===== src/rtl/ipml_prefetch_sync_fifo_v2.sv =====
// Single-clock first-word-fall-through FIFO: register array plus one-entry prefetch
// output register, with occupancy level, almost-full/almost-empty flags and flush.
module ipml_prefetch_sync_fifo_v2 #(
  parameter int W     = 16,
  parameter int AW    = 4,
  parameter int AF_TH = (1 << AW),
  parameter int AE_TH = 1
) (
  input  logic          clk,
  input  logic          rst_n,
  input  logic          flush,
  input  logic [W-1:0]  in_data,
  input  logic          in_valid,
  output logic          in_ready,
  output logic [W-1:0]  out_data,
  output logic          out_valid,
  input  logic          out_ready,
  output logic [AW:0]   level,
  output logic          almost_full,
  output logic          almost_empty
);

  localparam logic [AW:0] DEPTH = (AW+1)'(1 << AW);
  localparam logic [AW:0] AF_L  = (AW+1)'(AF_TH);
  localparam logic [AW:0] AE_L  = (AW+1)'(AE_TH);

  logic [W-1:0]  mem [0:(1<<AW)-1];
  logic [AW-1:0] wr_ptr;
  logic [AW-1:0] rd_ptr;
  logic [AW:0]   count;
  logic          accept;
  logic          pop;
  logic          load;

  assign in_ready     = (count != DEPTH);
  assign accept       = in_valid & in_ready;
  assign pop          = out_valid & out_ready;
  assign load         = (count != '0) & (~out_valid | pop);
  assign almost_full  = (level >= AF_L);
  assign almost_empty = (level <= AE_L);

  // Storage is deliberately left out of reset so it can map onto plain memory.
  always_ff @(posedge clk) begin
    if (accept && !flush) begin
      mem[wr_ptr] <= in_data;
    end
  end

  always_ff @(posedge clk or negedge rst_n) begin
    if (!rst_n) begin
      wr_ptr    <= '0;
      rd_ptr    <= '0;
      count     <= '0;
      level     <= '0;
      out_valid <= 1'b0;
      out_data  <= '0;
    end else if (flush) begin
      // out_data is intentionally kept; only the bookkeeping is cleared.
      wr_ptr    <= '0;
      rd_ptr    <= '0;
      count     <= '0;
      level     <= '0;
      out_valid <= 1'b0;
    end else begin
      if (accept) begin
        wr_ptr <= wr_ptr + AW'(1);
      end
      if (load) begin
        out_data  <= mem[rd_ptr];
        rd_ptr    <= rd_ptr + AW'(1);
        out_valid <= 1'b1;
      end else if (pop) begin
        out_valid <= 1'b0;
      end
      count <= count + {{AW{1'b0}}, accept} - {{AW{1'b0}}, load};
      level <= level + {{AW{1'b0}}, accept} - {{AW{1'b0}}, pop};
    end
  end

endmodule

===== config.mk =====
export PLATFORM = ihp-sg13g2
export DESIGN_NAME = ipml_prefetch_sync_fifo_v2
export DESIGN_NICKNAME = d
export VERILOG_FILES = /design/src/rtl/ipml_prefetch_sync_fifo_v2.sv
export SDC_FILE = /design/constraint.sdc
export NUM_CORES = 1
export LEC_CHECK = 0
export ABC_AREA = 1
export BUFFER_PORTS_ARGS = -buffer_cell sg13g2_buf_2
export CAP_MARGIN = 20
export CORE_MARGIN = 20
export CORE_UTILIZATION = 55
export DETAILED_ROUTE_END_ITERATION = 10
export PLACE_DENSITY = 0.84
export SYNTH_ARGS = -nofsm -noshare
export SYNTH_HDL_FRONTEND = slang
export SYNTH_SLANG_ARGS = --single-unit

===== constraint.sdc =====
create_clock -name clk -period 1.1 [get_ports clk]
set_input_delay 0.055 -clock clk [delete_from_list [all_inputs] [get_ports clk]]
set_output_delay 0.055 -clock clk [all_outputs]
set_load 0.05 [all_outputs]

===== ihp-sg13g2_excerpts/config.mk =====
# From ihp-sg13g2/config.mk (excerpt)
# The design's config.mk overrides what is set with ?=.
export DONT_USE_CELLS += \
sg13g2_lgcp_1 \
sg13g2_sighold \
sg13g2_slgcp_1 \
sg13g2_dfrbp_2
export IO_PLACER_V ?= Metal2
export IO_PLACER_H ?= Metal3
export CORE_MARGIN ?= 17.5
export PLACE_DENSITY ?= 0.65
export MIN_ROUTING_LAYER    ?= Metal2
export MAX_ROUTING_LAYER    ?= Metal5

===== ihp-sg13g2_excerpts/tech.lef =====
# From ihp-sg13g2/lef/sg13g2_tech.lef (excerpt)
LAYER Metal1
  TYPE ROUTING ;
  DIRECTION HORIZONTAL ;
  PITCH 0.42 ;
  WIDTH 0.16 ;
END Metal1
LAYER Metal2
  TYPE ROUTING ;
  DIRECTION VERTICAL ;
  PITCH 0.48 ;
  WIDTH 0.20 ;
END Metal2
LAYER Metal3
  TYPE ROUTING ;
  DIRECTION HORIZONTAL ;
  PITCH 0.42 ;
  WIDTH 0.20 ;
END Metal3
LAYER Metal4
  TYPE ROUTING ;
  DIRECTION VERTICAL ;
  PITCH 0.48 ;
  WIDTH 0.20 ;
END Metal4
LAYER Metal5
  TYPE ROUTING ;
  DIRECTION HORIZONTAL ;
  PITCH 0.42 ;
  WIDTH 0.20 ;
END Metal5
# From ihp-sg13g2/lef/sg13g2_stdcell.lef (excerpt)
SITE CoreSite
  CLASS CORE ;
  SIZE 0.48 BY 3.78 ;
END CoreSite

===== ihp-sg13g2_excerpts/setRC.tcl =====
# From ihp-sg13g2/setRC.tcl (excerpt)
# Resistance in kohm and capacitance in pF, per um of wire. Final timing uses extracted values instead.
set_layer_rc -layer Metal2 -resistance 2.53519E-03 -capacitance 1.69121E-04
set_layer_rc -layer Metal3 -resistance 1.54329E-03 -capacitance 1.82832E-04
set_layer_rc -layer Metal4 -resistance 6.31424E-04 -capacitance 1.66454E-04
set_layer_rc -layer Metal5 -resistance 6.84051E-04 -capacitance 8.57431E-05
set_wire_rc -signal -resistance 2.07259E-03 -capacitance 1.73072E-04
set_wire_rc -clock -resistance 2.48603E-03 -capacitance 1.44812E-04

===== ihp-sg13g2_excerpts/cells.lib =====
/* Excerpt of the cell library that the flow read, with its values unchanged. Cells: for some kinds
   of gate, the type with the most total area after synthesis of run 1. It also covers part of the
   worst setup path after synthesis of run 1. Some of that path's arcs have their delay table, with
   only the index points near the path's slews and loads. Further tables are examples, with their
   first few index points only. Everything else is left out. */
/* ihp-sg13g2/lib/sg13g2_stdcell_typ_1p20V_25C.lib */
library (sg13g2_stdcell_typ_1p20V_25C) {
  delay_model : table_lookup;
  capacitive_load_unit (1,pf);
  leakage_power_unit : "1pW";
  time_unit : "1ns";
  voltage_unit : "1V";
  nom_temperature : 25;
  nom_voltage : 1.2;
  operating_conditions (sg13g2_stdcell_typ_1p20V_25C) {
    process : 1;
    temperature : 25;
    voltage : 1.2;
  }
  power_lut_template (POWER_7x7ds1) {
    variable_1 : input_transition_time;
    variable_2 : total_output_net_capacitance;
  }
  lu_table_template (TIMING_DELAY_7x7ds1) {
    variable_1 : input_net_transition;
    variable_2 : total_output_net_capacitance;
  }
  power_lut_template (passive_POWER_7x1ds1) {
    variable_1 : input_transition_time;
  }
  cell (sg13g2_dfrbpq_1) {
    area : 48.9888;
    cell_leakage_power : 510.516;
    pin (Q) {
      direction : "output";
      function : "IQ";
      timing () {
        related_pin : "CLK";
        timing_sense : non_unate;
        timing_type : rising_edge;
        cell_fall (TIMING_DELAY_7x7ds1) {
          index_1 ("0.0186, 0.0966");
          index_2 ("0.001, 0.0234");
          values ( \
            "0.154285, 0.209118", \
            "0.191894, 0.246853" \
          );
        }
      }
    }
    pin (CLK) {
      direction : "input";
      capacitance : 0.00276968;
      internal_power () {
        rise_power (passive_POWER_7x1ds1) {
          index_1 ("0.0186, 0.0966, 0.174");
          values ( \
            "0.0110468, 0.0106605, 0.0106869" \
          );
        }
      }
    }
    pin (D) {
      direction : "input";
      capacitance : 0.00141962;
    }
    pin (RESET_B) {
      direction : "input";
      capacitance : 0.00508666;
    }
    ff (IQ,IQN) {
      clear : "RESET_B'";
      clocked_on : "CLK";
      next_state : "D";
    }
  }
  cell (sg13g2_nand2_1) {
    area : 7.2576;
    cell_leakage_power : 81.2456;
    pin (Y) {
      direction : "output";
      function : "!(A*B)";
      timing () {
        related_pin : "A";
        timing_sense : negative_unate;
        timing_type : combinational;
        cell_rise (TIMING_DELAY_7x7ds1) {
          index_1 ("0.0186, 0.0966");
          index_2 ("0.001, 0.0234");
          values ( \
            "0.022718, 0.0868603", \
            "0.0437056, 0.129513" \
          );
        }
      }
    }
    pin (A) {
      direction : "input";
      capacitance : 0.00288593;
    }
    pin (B) {
      direction : "input";
      capacitance : 0.00297812;
    }
  }
  cell (sg13g2_nand2_2) {
    area : 10.8864;
    pin (Y) {
      direction : "output";
      function : "!(A*B)";
      timing () {
        related_pin : "A";
        timing_sense : negative_unate;
        timing_type : combinational;
        cell_rise (TIMING_DELAY_7x7ds1) {
          index_1 ("0.0186, 0.0966, 0.174, 0.3294, 0.6408, 1.263");
          index_2 ("0.001, 0.0468, 0.078");
          values ( \
            "0.0204448, 0.0866931, 0.130066", \
            "0.0389719, 0.129352, 0.17423", \
            "0.0479238, 0.162963, 0.213153", \
            "0.0586559, 0.215349, 0.278572", \
            "0.0700427, 0.290943, 0.376267", \
            "0.0791267, 0.387389, 0.510154" \
          );
        }
      }
    }
    pin (A) {
      direction : "input";
      capacitance : 0.00559162;
    }
    pin (B) {
      direction : "input";
      capacitance : 0.00571313;
    }
  }
  cell (sg13g2_nor2b_2) {
    area : 12.7008;
    pin (Y) {
      direction : "output";
      function : "!(A+!B_N)";
      timing () {
        related_pin : "B_N";
        timing_sense : positive_unate;
        timing_type : combinational;
        cell_fall (TIMING_DELAY_7x7ds1) {
          index_1 ("0.0186, 0.0966, 0.174");
          index_2 ("0.001, 0.0468");
          values ( \
            "0.0700496, 0.129777", \
            "0.10684, 0.167617", \
            "0.131482, 0.193655" \
          );
        }
      }
    }
    pin (A) {
      direction : "input";
      capacitance : 0.00567165;
    }
    pin (B_N) {
      direction : "input";
      capacitance : 0.00268047;
    }
  }
  cell (sg13g2_o21ai_1) {
    area : 9.072;
    cell_leakage_power : 126.64;
    pin (Y) {
      direction : "output";
      function : "!((A1+A2)*B1)";
      internal_power () {
        related_pin : "B1";
        rise_power (POWER_7x7ds1) {
          index_1 ("0.0186, 0.0966, 0.174");
          index_2 ("0.001, 0.0234, 0.039");
          values ( \
            "0.00172614, 0.00224959, 0.00224182", \
            "0.00156982, 0.00200902, 0.00204874", \
            "0.00172095, 0.00186158, 0.00200056" \
          );
        }
      }
    }
    pin (A1) {
      direction : "input";
      capacitance : 0.00337155;
    }
    pin (A2) {
      direction : "input";
      capacitance : 0.0033406;
    }
    pin (B1) {
      direction : "input";
      capacitance : 0.00320963;
    }
  }
  cell (sg13g2_xnor2_1) {
    area : 14.5152;
    pin (Y) {
      direction : "output";
      function : "!(A^B)";
      timing () {
        related_pin : "A";
        timing_sense : non_unate;
        timing_type : combinational;
        cell_fall (TIMING_DELAY_7x7ds1) {
          index_1 ("0.0966, 0.174, 0.3294, 0.6408");
          index_2 ("0.001, 0.0234");
          values ( \
            "0.0771565, 0.180533", \
            "0.0959418, 0.212407", \
            "0.121883, 0.265173", \
            "0.155637, 0.347975" \
          );
        }
      }
    }
    pin (A) {
      direction : "input";
      capacitance : 0.00562179;
    }
    pin (B) {
      direction : "input";
      capacitance : 0.00508831;
    }
  }
}

Cells and area after synthesis of run 1, for the excerpt's cell types
{ "synth_cells_by_type": {"columns": ["cell_type", "count", "total_area_um2"], "rows": [
  ["dfrbpq_1", 291, 14255.7],
  ["o21ai_1", 310, 2812.3],
  ["nand2_1", 314, 2278.9],
  ["nand2_2", 15, 163.3],
  ["xnor2_1", 5, 72.6],
  ["nor2b_2", 3, 38.1],
  ["types not in the excerpt (20)", 537, 4785.9],
  ["total", 1475, 24406.8]
]} }

Slew, load and delay along the worst setup path after synthesis of run 1
Ideal clock, no wire load.
{ "synth_path_start": {"path_kind": "flip-flop to flip-flop", "launch_clock_arrival_ns": 0.0000} }
{ "synth_arcs": {"columns": ["cell_type", "arc", "edges", "in_slew_ns", "fanout", "load_cap_pF", "arc_delay_ns", "t_out_ns"], "rows": [
  ["dfrbpq_1", "CLK to Q", "rise to fall", 0.0000, 4, 0.0171, 0.1847, 0.1847],
  ["nor2_2", "A to Y", "fall to rise", 0.0606, 5, 0.0149, 0.0958, 0.2805],
  ["nand4_1", "A to Y", "rise to fall", 0.0813, 3, 0.0583, 0.5378, 0.8183],
  ["nand2_2", "A to Y", "fall to rise", 0.6457, 8, 0.0315, 0.2176, 1.0359],
  ["xnor2_1", "A to Y", "rise to fall", 0.1887, 2, 0.0085, 0.1383, 1.1742],
  ["nor2b_2", "A to Y", "fall to rise", 0.0853, 3, 0.0116, 0.0828, 1.2570],
  ["nand2_2", "A to Y", "rise to fall", 0.0760, 2, 0.0083, 0.0616, 1.3186],
  ["nand2_2", "A to Y", "fall to rise", 0.0470, 3, 0.0095, 0.0412, 1.3598],
  ["nand3_1", "A to Y", "rise to fall", 0.0388, 2, 0.0057, 0.0797, 1.4395],
  ["nand2_1", "A to Y", "fall to rise", 0.0794, 1, 0.0029, 0.0460, 1.4855],
  ["nand2_1", "A to Y", "rise to fall", 0.0425, 1, 0.0026, 0.0444, 1.5299],
  ["nor2b_2", "B_N to Y", "fall to fall", 0.0323, 1, 0.0014, 0.0771, 1.6070]
]} }
{ "synth_path_end": {"arrival_time_ns": 1.6070, "required_ns": 0.9820, "path_slack_ns": -0.6250} }

==> results of run 1 <==
[layout make-up]
cell class / instances / area share, %
clock buffer: 50 / 5.60
inverter: 50 / 0.853
multi-input combinational: 1016 / 27.0
sequential: 291 / 38.6
tie: 256 / 5.02
timing repair buffer: 421 / 22.9
[stage by stage]
step | area, um2 | setup slack [ns]
6_report | 37000 | -0.598
5_1_grt | 37000 | -0.610
4_1_cts | 35900 | -0.203
3_5_place_dp | 30700 | -0.286
3_3_place_gp | 30700 | -0.246
2_1_floorplan | 27800 | -0.617
[sequential cells by signal, indices dropped and copies added, names as in the netlist]
signal and count:
out_valid 1, mem 256, out_data 16, rd_ptr 4, count 5, level 5, wr_ptr 4
[metal layers]
| layer | global-route usage [%] | wire (um) | vias up |
|---|---|---|---|
| Metal3 | 21.9 | 34700 | 2088 |
| Metal2 | 43.0 | 40400 | 7622 |
| Metal4 | 4.06 | 18800 | 98 |
| Metal5 | 0 | 521 | - |
| Metal1 | - | - | 6208 |
[synth_stat cells]
| master | instances |
|---|---|
| nand2_1 | 314 |
| nor2b_2 | 3 |
| a21o_1 | 16 |
| nor3_2 | 1 |
| o21ai_1 | 310 |
| nand4_1 | 4 |
| nand3_1 | 111 |
| buf_1 | 64 |
| tiehi | 1 |
| mux2_1 | 1 |
| nor4_1 | 1 |
| inv_1 | 47 |
| buf_2 | 53 |
| xor2_1 | 2 |
| nor2_2 | 7 |
| nand2_2 | 15 |
| nor2_1 | 36 |
| inv_2 | 3 |
| nor3_1 | 6 |
| dfrbpq_1 | 291 |
| a21oi_1 | 60 |
| nand2b_1 | 80 |
| nor2b_1 | 4 |
| a22oi_1 | 14 |
| a221oi_1 | 26 |
| xnor2_1 | 5 |
[timing repair]
action / CTS / global route
hold buffers: 2 / 0
endpoints found under the hold margin: 2 / 0
endpoints found under the setup margin: 280 / 290
gates resized for setup: 265 / 120
setup buffers: 49 / 52
pin swaps: 64 / 63
[cells by family (layout without fill, tap and decap cells)]
logic type,Yosys count,after routing,synth area share (%)
AO/OA/AOI/OAI,426,426,16.8
buffers and inverters,167,521,5.01
AND/OR/NAND/NOR,582,582,19.3
XOR/XNOR,7,7,0.416
other,1,256,0.0297
flip-flops,291,291,58.4
multiplexers,1,1,0.0743
[worst max-delay path, cell delays in order, from the launching register on]
cell      delay (ns)
dfrbpq_2        0.21
inv_4           0.04
nand4_1         0.09
nand2_2         0.11
nor2_2          0.11
inv_2           0.06
buf_2           0.09
nor3_2          0.13
buf_2           0.16
nand2_2         0.12
buf_16          0.14
buf_16          0.09
o21ai_1         0.17
[worst paths after layout]
| check | start | end | slack (ns) | cells past startpoint |
|---|---|---|---|---|
| setup / recovery | count[1] | mem[1][10] | -0.60 | 12 |
| hold / removal | in_data[7] | mem[3][7] | 0.03 | 3 |
| setup reg to reg | count[1] | mem[1][10] | -0.60 | 12 |
| hold reg to reg | mem[15][6] | mem[15][6] | 0.29 | 2 |
| max in group asynchronous | rst_n | out_data[10] | 0.65 | 2 |
| min in group asynchronous | rst_n | wr_ptr[2] | 0.20 | 2 |
[where the power goes]
group | internal, W | switching [W]
clock | 0.00600 | 0.00355
sequential | 0.0164 | 0.000919
combinational | 0.00467 | 0.00610
total | 0.0271 | 0.0106
==> flow_metrics.tcl, run 1 <==
set metrics [dict create \
    layout_commonest_cell "o21ai_1" \
    cts_tree "built" \
    start_util_pct 55.8 \
    cp.arrival_ns 1.84 \
    violations "negative setup slack" \
    fill_cells 1041 \
    fin_crit_sh_pct 154 \
    synth.distinct_cells 26 \
    start_kind "register" \
    cellLeakagePower_nw 882 \
    worst_hold_slack_ns 0.0291 \
    wl_per_cell_um 45.3 \
    setup_viol 291 \
    diodes 0 \
    hpwl_um 42600 \
    overflow 0 \
    ys_ff_latch 291 \
    drtIter0Drc 2165 \
    yosysWarningCount 1 \
    synth_top_area_share_pct 58.4 \
    seq_area_um2 14300 \
    die_y_um 251 \
    endpoint_kind "register" \
    synth_area_um2 24400 \
    worstPathRequired_ns 1.24 \
    antenna_found_initial 0 \
    grt_pass1_wl_um 116000 \
    grt_start_max_net_pins 9 \
    n_tap_cell 0 \
    maxCapViolCount 0 \
    layoutNonFillerInstCount 2084 \
    die_area_um2 62800 \
    tightest_slew_ns 0.389 \
    final.setup_skew_ns 0.0139 \
    routed_wl_um 94400 \
    period_minus_slack_ns 1.70 \
    ir_worst_vdd_uv 14000 \
    gr-usage-all-layers_pct 16.5 \
    io_buffers 45 \
    timing.setup.tns_ns -107.27 \
    cts-root-buf "buf_8" \
    critPathMaxFanout 8 \
    fmax_mhz 589 \
    rsz0062_at_grt "yes" \
    total_power_w 0.0376 \
    placed_cells 1953 \
    drv_fanout 0 \
    nets 2103 \
    path_clk_slew_ns 0.03 \
    ant_nets 0 \
    max-slew-margin-rel_pct 84.5 \
    final-hold-violation-count 0 \
    finalWorstSetupSlack_ns -0.598 \
    drtPass1Iterations 5 \
    place.gp.congestion 0.475 \
    clock_latency_ns 0.32 \
    min_path_type "in -> reg" \
    core_um2 43700 \
    netlist_instances 1475 \
    htreeDepth 3 \
    cts_buffer_depth 3 \
    most-common-layout-cells "o21ai_1, dfrbpq_1, nand2_2" \
    grt_pass1_vias 14200 \
    outcome "complete, but fails checks" \
    multi_input_area_um2 10000 \
    drv_slew 0 \
    area_growth_syn_to_layout_pct 51.6 \
    io_pins 46 \
    final_util_pct 84.7 \
    cts_buffers 46 \
    cts_sinks 291 \
    ys_top_cells_by_area "dfrbpq_1, o21ai_1, nand2_1" \
    vias 16000 \
    power.density_nw_per_um2 1020 \
    rows 55 \
    seq_area_frac_synth_pct 58.4 \
    die_x_um 251 \
    drc 0 \
    critPathKind "reg -> reg" \
    drive_above_1_share_pct 32.0 \
    synth_largest_area_cell "dfrbpq_1" \
    vias_per_cell 7.69 \
    syn_area_per_cell_um2 16.5 \
]
Note: power is estimated with default switching activity, not from simulation.
==> run 2: changes to the inputs <==
- ABC_CLOCK_PERIOD_IN_PS: unset -> 1100
- CORE_MARGIN: 20 -> 25
==> run 2 against run 1 <==
Effect of this change: the flow still finishes with violations (negative setup slack); non-clock buffer count is 28 higher; critical path depth unchanged; fmax grew 4.0%; core utilization is 0.80 points higher; worst setup slack gained 0.065 ns; cell count rose by 1.3%; largest cell class unchanged; largest power group unchanged.
==> flow_metrics.tcl, run 2 (same netlist as run 1, synthesis figures left out) <==
set metrics [dict create \
    grt_pass1_vias 14000 \
    nets 2131 \
    final.setup_skew_ns 0.0108 \
    vias 16100 \
    period_minus_slack_ns 1.63 \
    io_buffers 45 \
    min_path_type "in -> reg" \
    power.density_nw_per_um2 1010 \
    cellLeakagePower_nw 864 \
    worstPathRequired_ns 1.27 \
    path_buf_inv 3 \
    rows 55 \
    hp-start "in_data[6]" \
    metal3_usage_pct 18.8 \
    endpoint_kind "register" \
    ir_worst_vdd_uv 65200 \
    start_kind "register" \
    die_area_um2 67900 \
    cts_buffers 46 \
    place_ws_ns -0.326 \
    outcome "complete, but fails checks" \
    place.gp.congestion 0.486 \
    core_um2 43600 \
    wl_per_cell_um 45.3 \
    drtIter0Drc 2438 \
    die_y_um 261 \
    drtPass1Iterations 8 \
    gr-usage-all-layers_pct 14.5 \
    rr_startpoint "count[2]" \
    timing.setup.tns_ns -100.79 \
    cts_sinks 291 \
    design_area_um2 37300 \
    final-hold-violation-count 0 \
    rsz0062_at_grt "yes" \
    grt_pass1_wl_um 114000 \
    cp.depth 12 \
    cts_buffer_depth 3 \
    critPathKind "reg -> reg" \
    drv_slew 0 \
    final_util_pct 85.5 \
    clock_latency_ns 0.31 \
    fin_crit_sh_pct 148 \
    dpl_cell_area_um2 30800 \
    violations "negative setup slack" \
    critPathMaxFanout 3 \
    htreeDepth 3 \
    busiest_layer "Metal2" \
    setup_viol 291 \
    path_cells "nor2_2 -> buf_1 -> nand4_1 -> nand2_2 -> xnor2_1 -> nor2b_2 -> nand2_2 -> buf_2 -> inv_2 -> a22oi_1 -> xnor2_1 -> nor2_1" \
    most-common-layout-cells "o21ai_1, dfrbpq_1, nand2_2" \
    tightest_slew_ns 0.365 \
    drive_above_1_share_pct 32.5 \
    largest_registers "mem x256, out_data x16" \
    n_tap_cell 0 \
    diodes 0 \
    cts-root-buf "buf_8" \
    largest-register "mem" \
    metal4_usage_pct 3.82 \
    layout_commonest_cell "o21ai_1" \
    overflow 0 \
    ant_nets 0 \
    holdPathStages 3 \
    routed_wl_um 95700 \
    worstRegToRegCells 12 \
    drv_fanout 0 \
    area_growth_syn_to_layout_pct 52.7 \
    drc 0 \
    start_util_pct 56.0 \
    r2r_slack_ns -0.53 \
    cts_tree "built" \
    worst_path_largest_cell_delay_ns 0.19 \
    hpwl_um 41400 \
    slowest_stage "dfrbpq_2" \
    worst_r2r_endpoint "count[3]" \
    finalWorstSetupSlack_ns -0.533 \
    antenna_found_initial 0 \
    path_clk_slew_ns 0.03 \
    maxCapViolCount 0 \
    die_x_um 261 \
    vias_per_cell 7.64 \
    io_pins 46 \
    largest_reg_flops 256 \
    grt_use_metal2_pct 37.6 \
    crit_family "simple AND/OR/NAND/NOR gates" \
    max-slew-margin-rel_pct 85.5 \
    grt_start_max_net_pins 9 \
    cp.arrival_ns 1.80 \
    hold_path_end "mem[13][6]" \
    fmax_mhz 612 \
]
[run 2: cell type report]
class | instances | area (um2)
fillers | 1004 | 6340
multi-input cells | 1016 | 10100
flip-flops and latches | 291 | 14300
clock buffers | 50 | 2070
inverters | 50 | 319
tie cells | 256 | 1860
repair buffers | 449 | 8690
[run 2: timing repair]
item,CTS,global route
pin swaps,60,87
endpoints found under the setup margin,287,291
setup buffers,60,60
endpoints found under the hold margin,6,1
gates resized for setup,179,209
hold buffers,5,1
[run 2: power breakdown]
group / internal, W / switching (W)
registers: 0.0164 / 0.000902
clock network: 0.00600 / 0.00354
logic: 0.00482 / 0.00599
total: 0.0272 / 0.0104
[run 2: worst register-to-register path, stage delays in order (launching register included)]
cell,delay [ns]
dfrbpq_2,0.19
nor2_2,0.08
buf_1,0.12
nand4_1,0.19
nand2_2,0.11
xnor2_1,0.14
nor2b_2,0.12
nand2_2,0.09
buf_2,0.10
inv_2,0.04
a22oi_1,0.08
xnor2_1,0.14
nor2_1,0.09
[run 2: metal layers]
metal	wire length [um]	part of all wire (%)
Metal5	737	0.77
Metal2	40600	42
Metal3	34400	36
Metal4	20000	21
[run 2: per-stage QoR]
step	total power [W]	hold slack (ns)	cells
floorplan	0.0213	0.152	1730
global placement	0.0239	0.267	1962
detailed placement	0.0242	0.278	1962
CTS	0.0345	0.00593	2073
global route	0.0383	0.00436	2112
finish	0.0376	0.0196	2112
[run 2: worst max-delay path by stage]
stage | startpoint | to | slack (ns)
2_1_floorplan | count[2] | count[4] | -0.62
3_3_place_gp | rd_ptr[0] | out_data[12] | -0.25
3_5_place_dp | count[3] | mem[5][6] | -0.33
4_1_cts | count[3] | mem[11][6] | -0.24
5_1_grt | count[2] | count[4] | -0.62
6_report | count[2] | count[3] | -0.53
==> run 3: changes to the inputs <==
- CELL_PAD_IN_SITES_DETAIL_PLACEMENT: unset -> 0
- CELL_PAD_IN_SITES_GLOBAL_PLACEMENT: unset -> 1
- CORE_UTILIZATION: 55 -> 45
==> run 3 against run 2 <==
Effect of this change: the run still ends with negative setup slack unresolved; sequential share of layout area up 1.2 points; worst setup slack better by 0.20 ns; wire length down 38%; count of clock-buffer cells in the layout unchanged; clock power down 4.0%; via count down 24%; critical endpoint is now mem[5][0].
==> flow_metrics.tcl, run 3 (same netlist as run 1, synthesis figures left out) <==
set metrics [dict create \
    min_path_type "in -> reg" \
    ir_worst_vdd_uv 13000 \
    cts_buffers 46 \
    period_minus_slack_ns 1.43 \
    htreeDepth 3 \
    outcome "complete, but fails checks" \
    drtPass1Iterations 5 \
    cellLeakagePower_nw 1420 \
    place.gp.congestion 0.503 \
    die_x_um 283 \
    power.density_nw_per_um2 962 \
    io_buffers 45 \
    final-hold-violation-count 0 \
    grt_pass1_vias 12500 \
    layout_commonest_cell "o21ai_1" \
    start_util_pct 45.6 \
    cts-root-buf "buf_8" \
    rows 61 \
    fmax_mhz 698 \
    combPwrFrac_pct 24.5 \
    cts_buffer_depth 3 \
    r2r_slack_ns -0.33 \
    diodes 0 \
    nets 2098 \
    placed_cells 1965 \
    drv_fanout 0 \
    start_kind "register" \
    drv_slew 0 \
    fin_crit_sh_pct 130 \
    layoutNonFillerInstCount 2079 \
    n_tap_cell 0 \
    vias_per_cell 5.88 \
    critPathMaxFanout 5 \
    p_int_w 0.0263 \
    finalWorstSetupSlack_ns -0.332 \
    maxCapViolCount 0 \
    routed_wl_um 59400 \
    vias 12200 \
    final_util_pct 67.4 \
    gr-usage-all-layers_pct 9.41 \
    drc 0 \
    seqPwrFrac_pct 49.2 \
    overflow 0 \
    clock_latency_ns 0.31 \
    cp.arrival_ns 1.60 \
    die_y_um 283 \
    largest-register "mem" \
    largest_reg_flops 256 \
    die_area_um2 80000 \
    wl_per_cell_um 28.6 \
    final.setup_skew_ns 0.00986 \
    setup_viol 288 \
    grt_start_max_net_pins 9 \
    netSwitchingFraction_pct 24.2 \
    max-slew-margin-rel_pct 88.6 \
    rsz0062_at_grt "yes" \
    core_um2 53600 \
    path_clk_slew_ns 0.03 \
    largest_registers "mem x256, out_data x16" \
    p_sw_w 0.00839 \
    critPathKind "reg -> reg" \
    violations "negative setup slack" \
    grt_pass1_wl_um 88900 \
    endpoint_kind "register" \
    drtIter0Drc 784 \
    ant_nets 0 \
    antenna_found_initial 0 \
    clkPwrFrac_pct 26.4 \
    most-common-layout-cells "o21ai_1, dfrbpq_1, nand2_2" \
    worstPathRequired_ns 1.26 \
    cts_sinks 291 \
    tightest_slew_ns 0.285 \
    hpwl_um 42800 \
    drive_above_1_share_pct 30.0 \
    io_pins 46 \
    area_growth_syn_to_layout_pct 48.0 \
    cts_tree "built" \
]
run 3: changes by cell type in the layout (fill, tap and decap cells not counted), sizes merged:
cell and change:
buf -31, dlygate4sd3 -2
run 3: area by class of cell:
cell class / instances / area (um2)
tie cells: 256 / 1860
flip-flops and latches: 291 / 14300
inverters: 50 / 298
repair buffers: 416 / 7740
clock buffers: 50 / 2070
multi-input cells: 1016 / 9890
fillers: 2417 / 17400
run 3: path summary, 6_finish.rpt:
kind	startpoint	end	depth (start not counted)
hold / removal	in_data[2]	mem[14][2]	3
setup / recovery	count[1]	mem[5][0]	12
hold reg to reg	mem[5][1]	mem[5][1]	2
setup reg to reg	count[1]	mem[5][0]	12
max in group asynchronous	rst_n	out_data[12]	2
min in group asynchronous	rst_n	out_valid	2
run 3: power groups by stage:
stage | combinational, W | sequential (W) | clock (W)
floorplan | 0.00383 | 0.0175 | 0
global placement | 0.00693 | 0.0171 | 0
detailed placement | 0.00713 | 0.0172 | 0
CTS | 0.00797 | 0.0171 | 0.00918
global route | 0.00918 | 0.0172 | 0.00957
finish | 0.00850 | 0.0171 | 0.00917
run 3: timing repair:
item | in CTS | in global routing
resized for setup | 207 | 72
endpoints found under the hold margin | 4 | 0
pin swaps | 43 | 37
hold buffers | 4 | 0
endpoints found under the setup margin | 286 | 289
setup buffers | 47 | 22
run 3: worst max-delay path: stages (launching register included):
cell	delay [ns]
dfrbpq_2	0.19
inv_2	0.03
nand4_1	0.07
nand2_2	0.12
nor2_2	0.10
inv_2	0.05
buf_1	0.08
nor3_2	0.11
buf_8	0.12
nand2_2	0.10
buf_8	0.13
buf_16	0.08
o21ai_1	0.11
run 3: metrics by stage:
stage          power (W)  setup TNS, ns  instance area (um2)  worst slack, ns  hold WS (ns)
2_1_floorplan     0.0213        -130.39                27800           -0.617         0.152
3_3_place_gp      0.0241         -35.01                30600           -0.210         0.274
3_5_place_dp      0.0243         -49.06                30600           -0.452         0.280
4_1_cts           0.0342         -48.52                35500           -0.230       0.00149
5_1_grt           0.0360         -89.62                36100           -0.457       0.00987
6_report          0.0347         -62.64                36100           -0.332        0.0151
run 3: metal layers:
metal,vias up,GRT usage (%),routed length [um],share of wire [%]
Metal1,6194,-,-,-
Metal2,5654,23.6,31800,54
Metal3,373,14.3,24700,42
Metal4,0,0.723,2870,4.8
Metal5,-,0,0,0
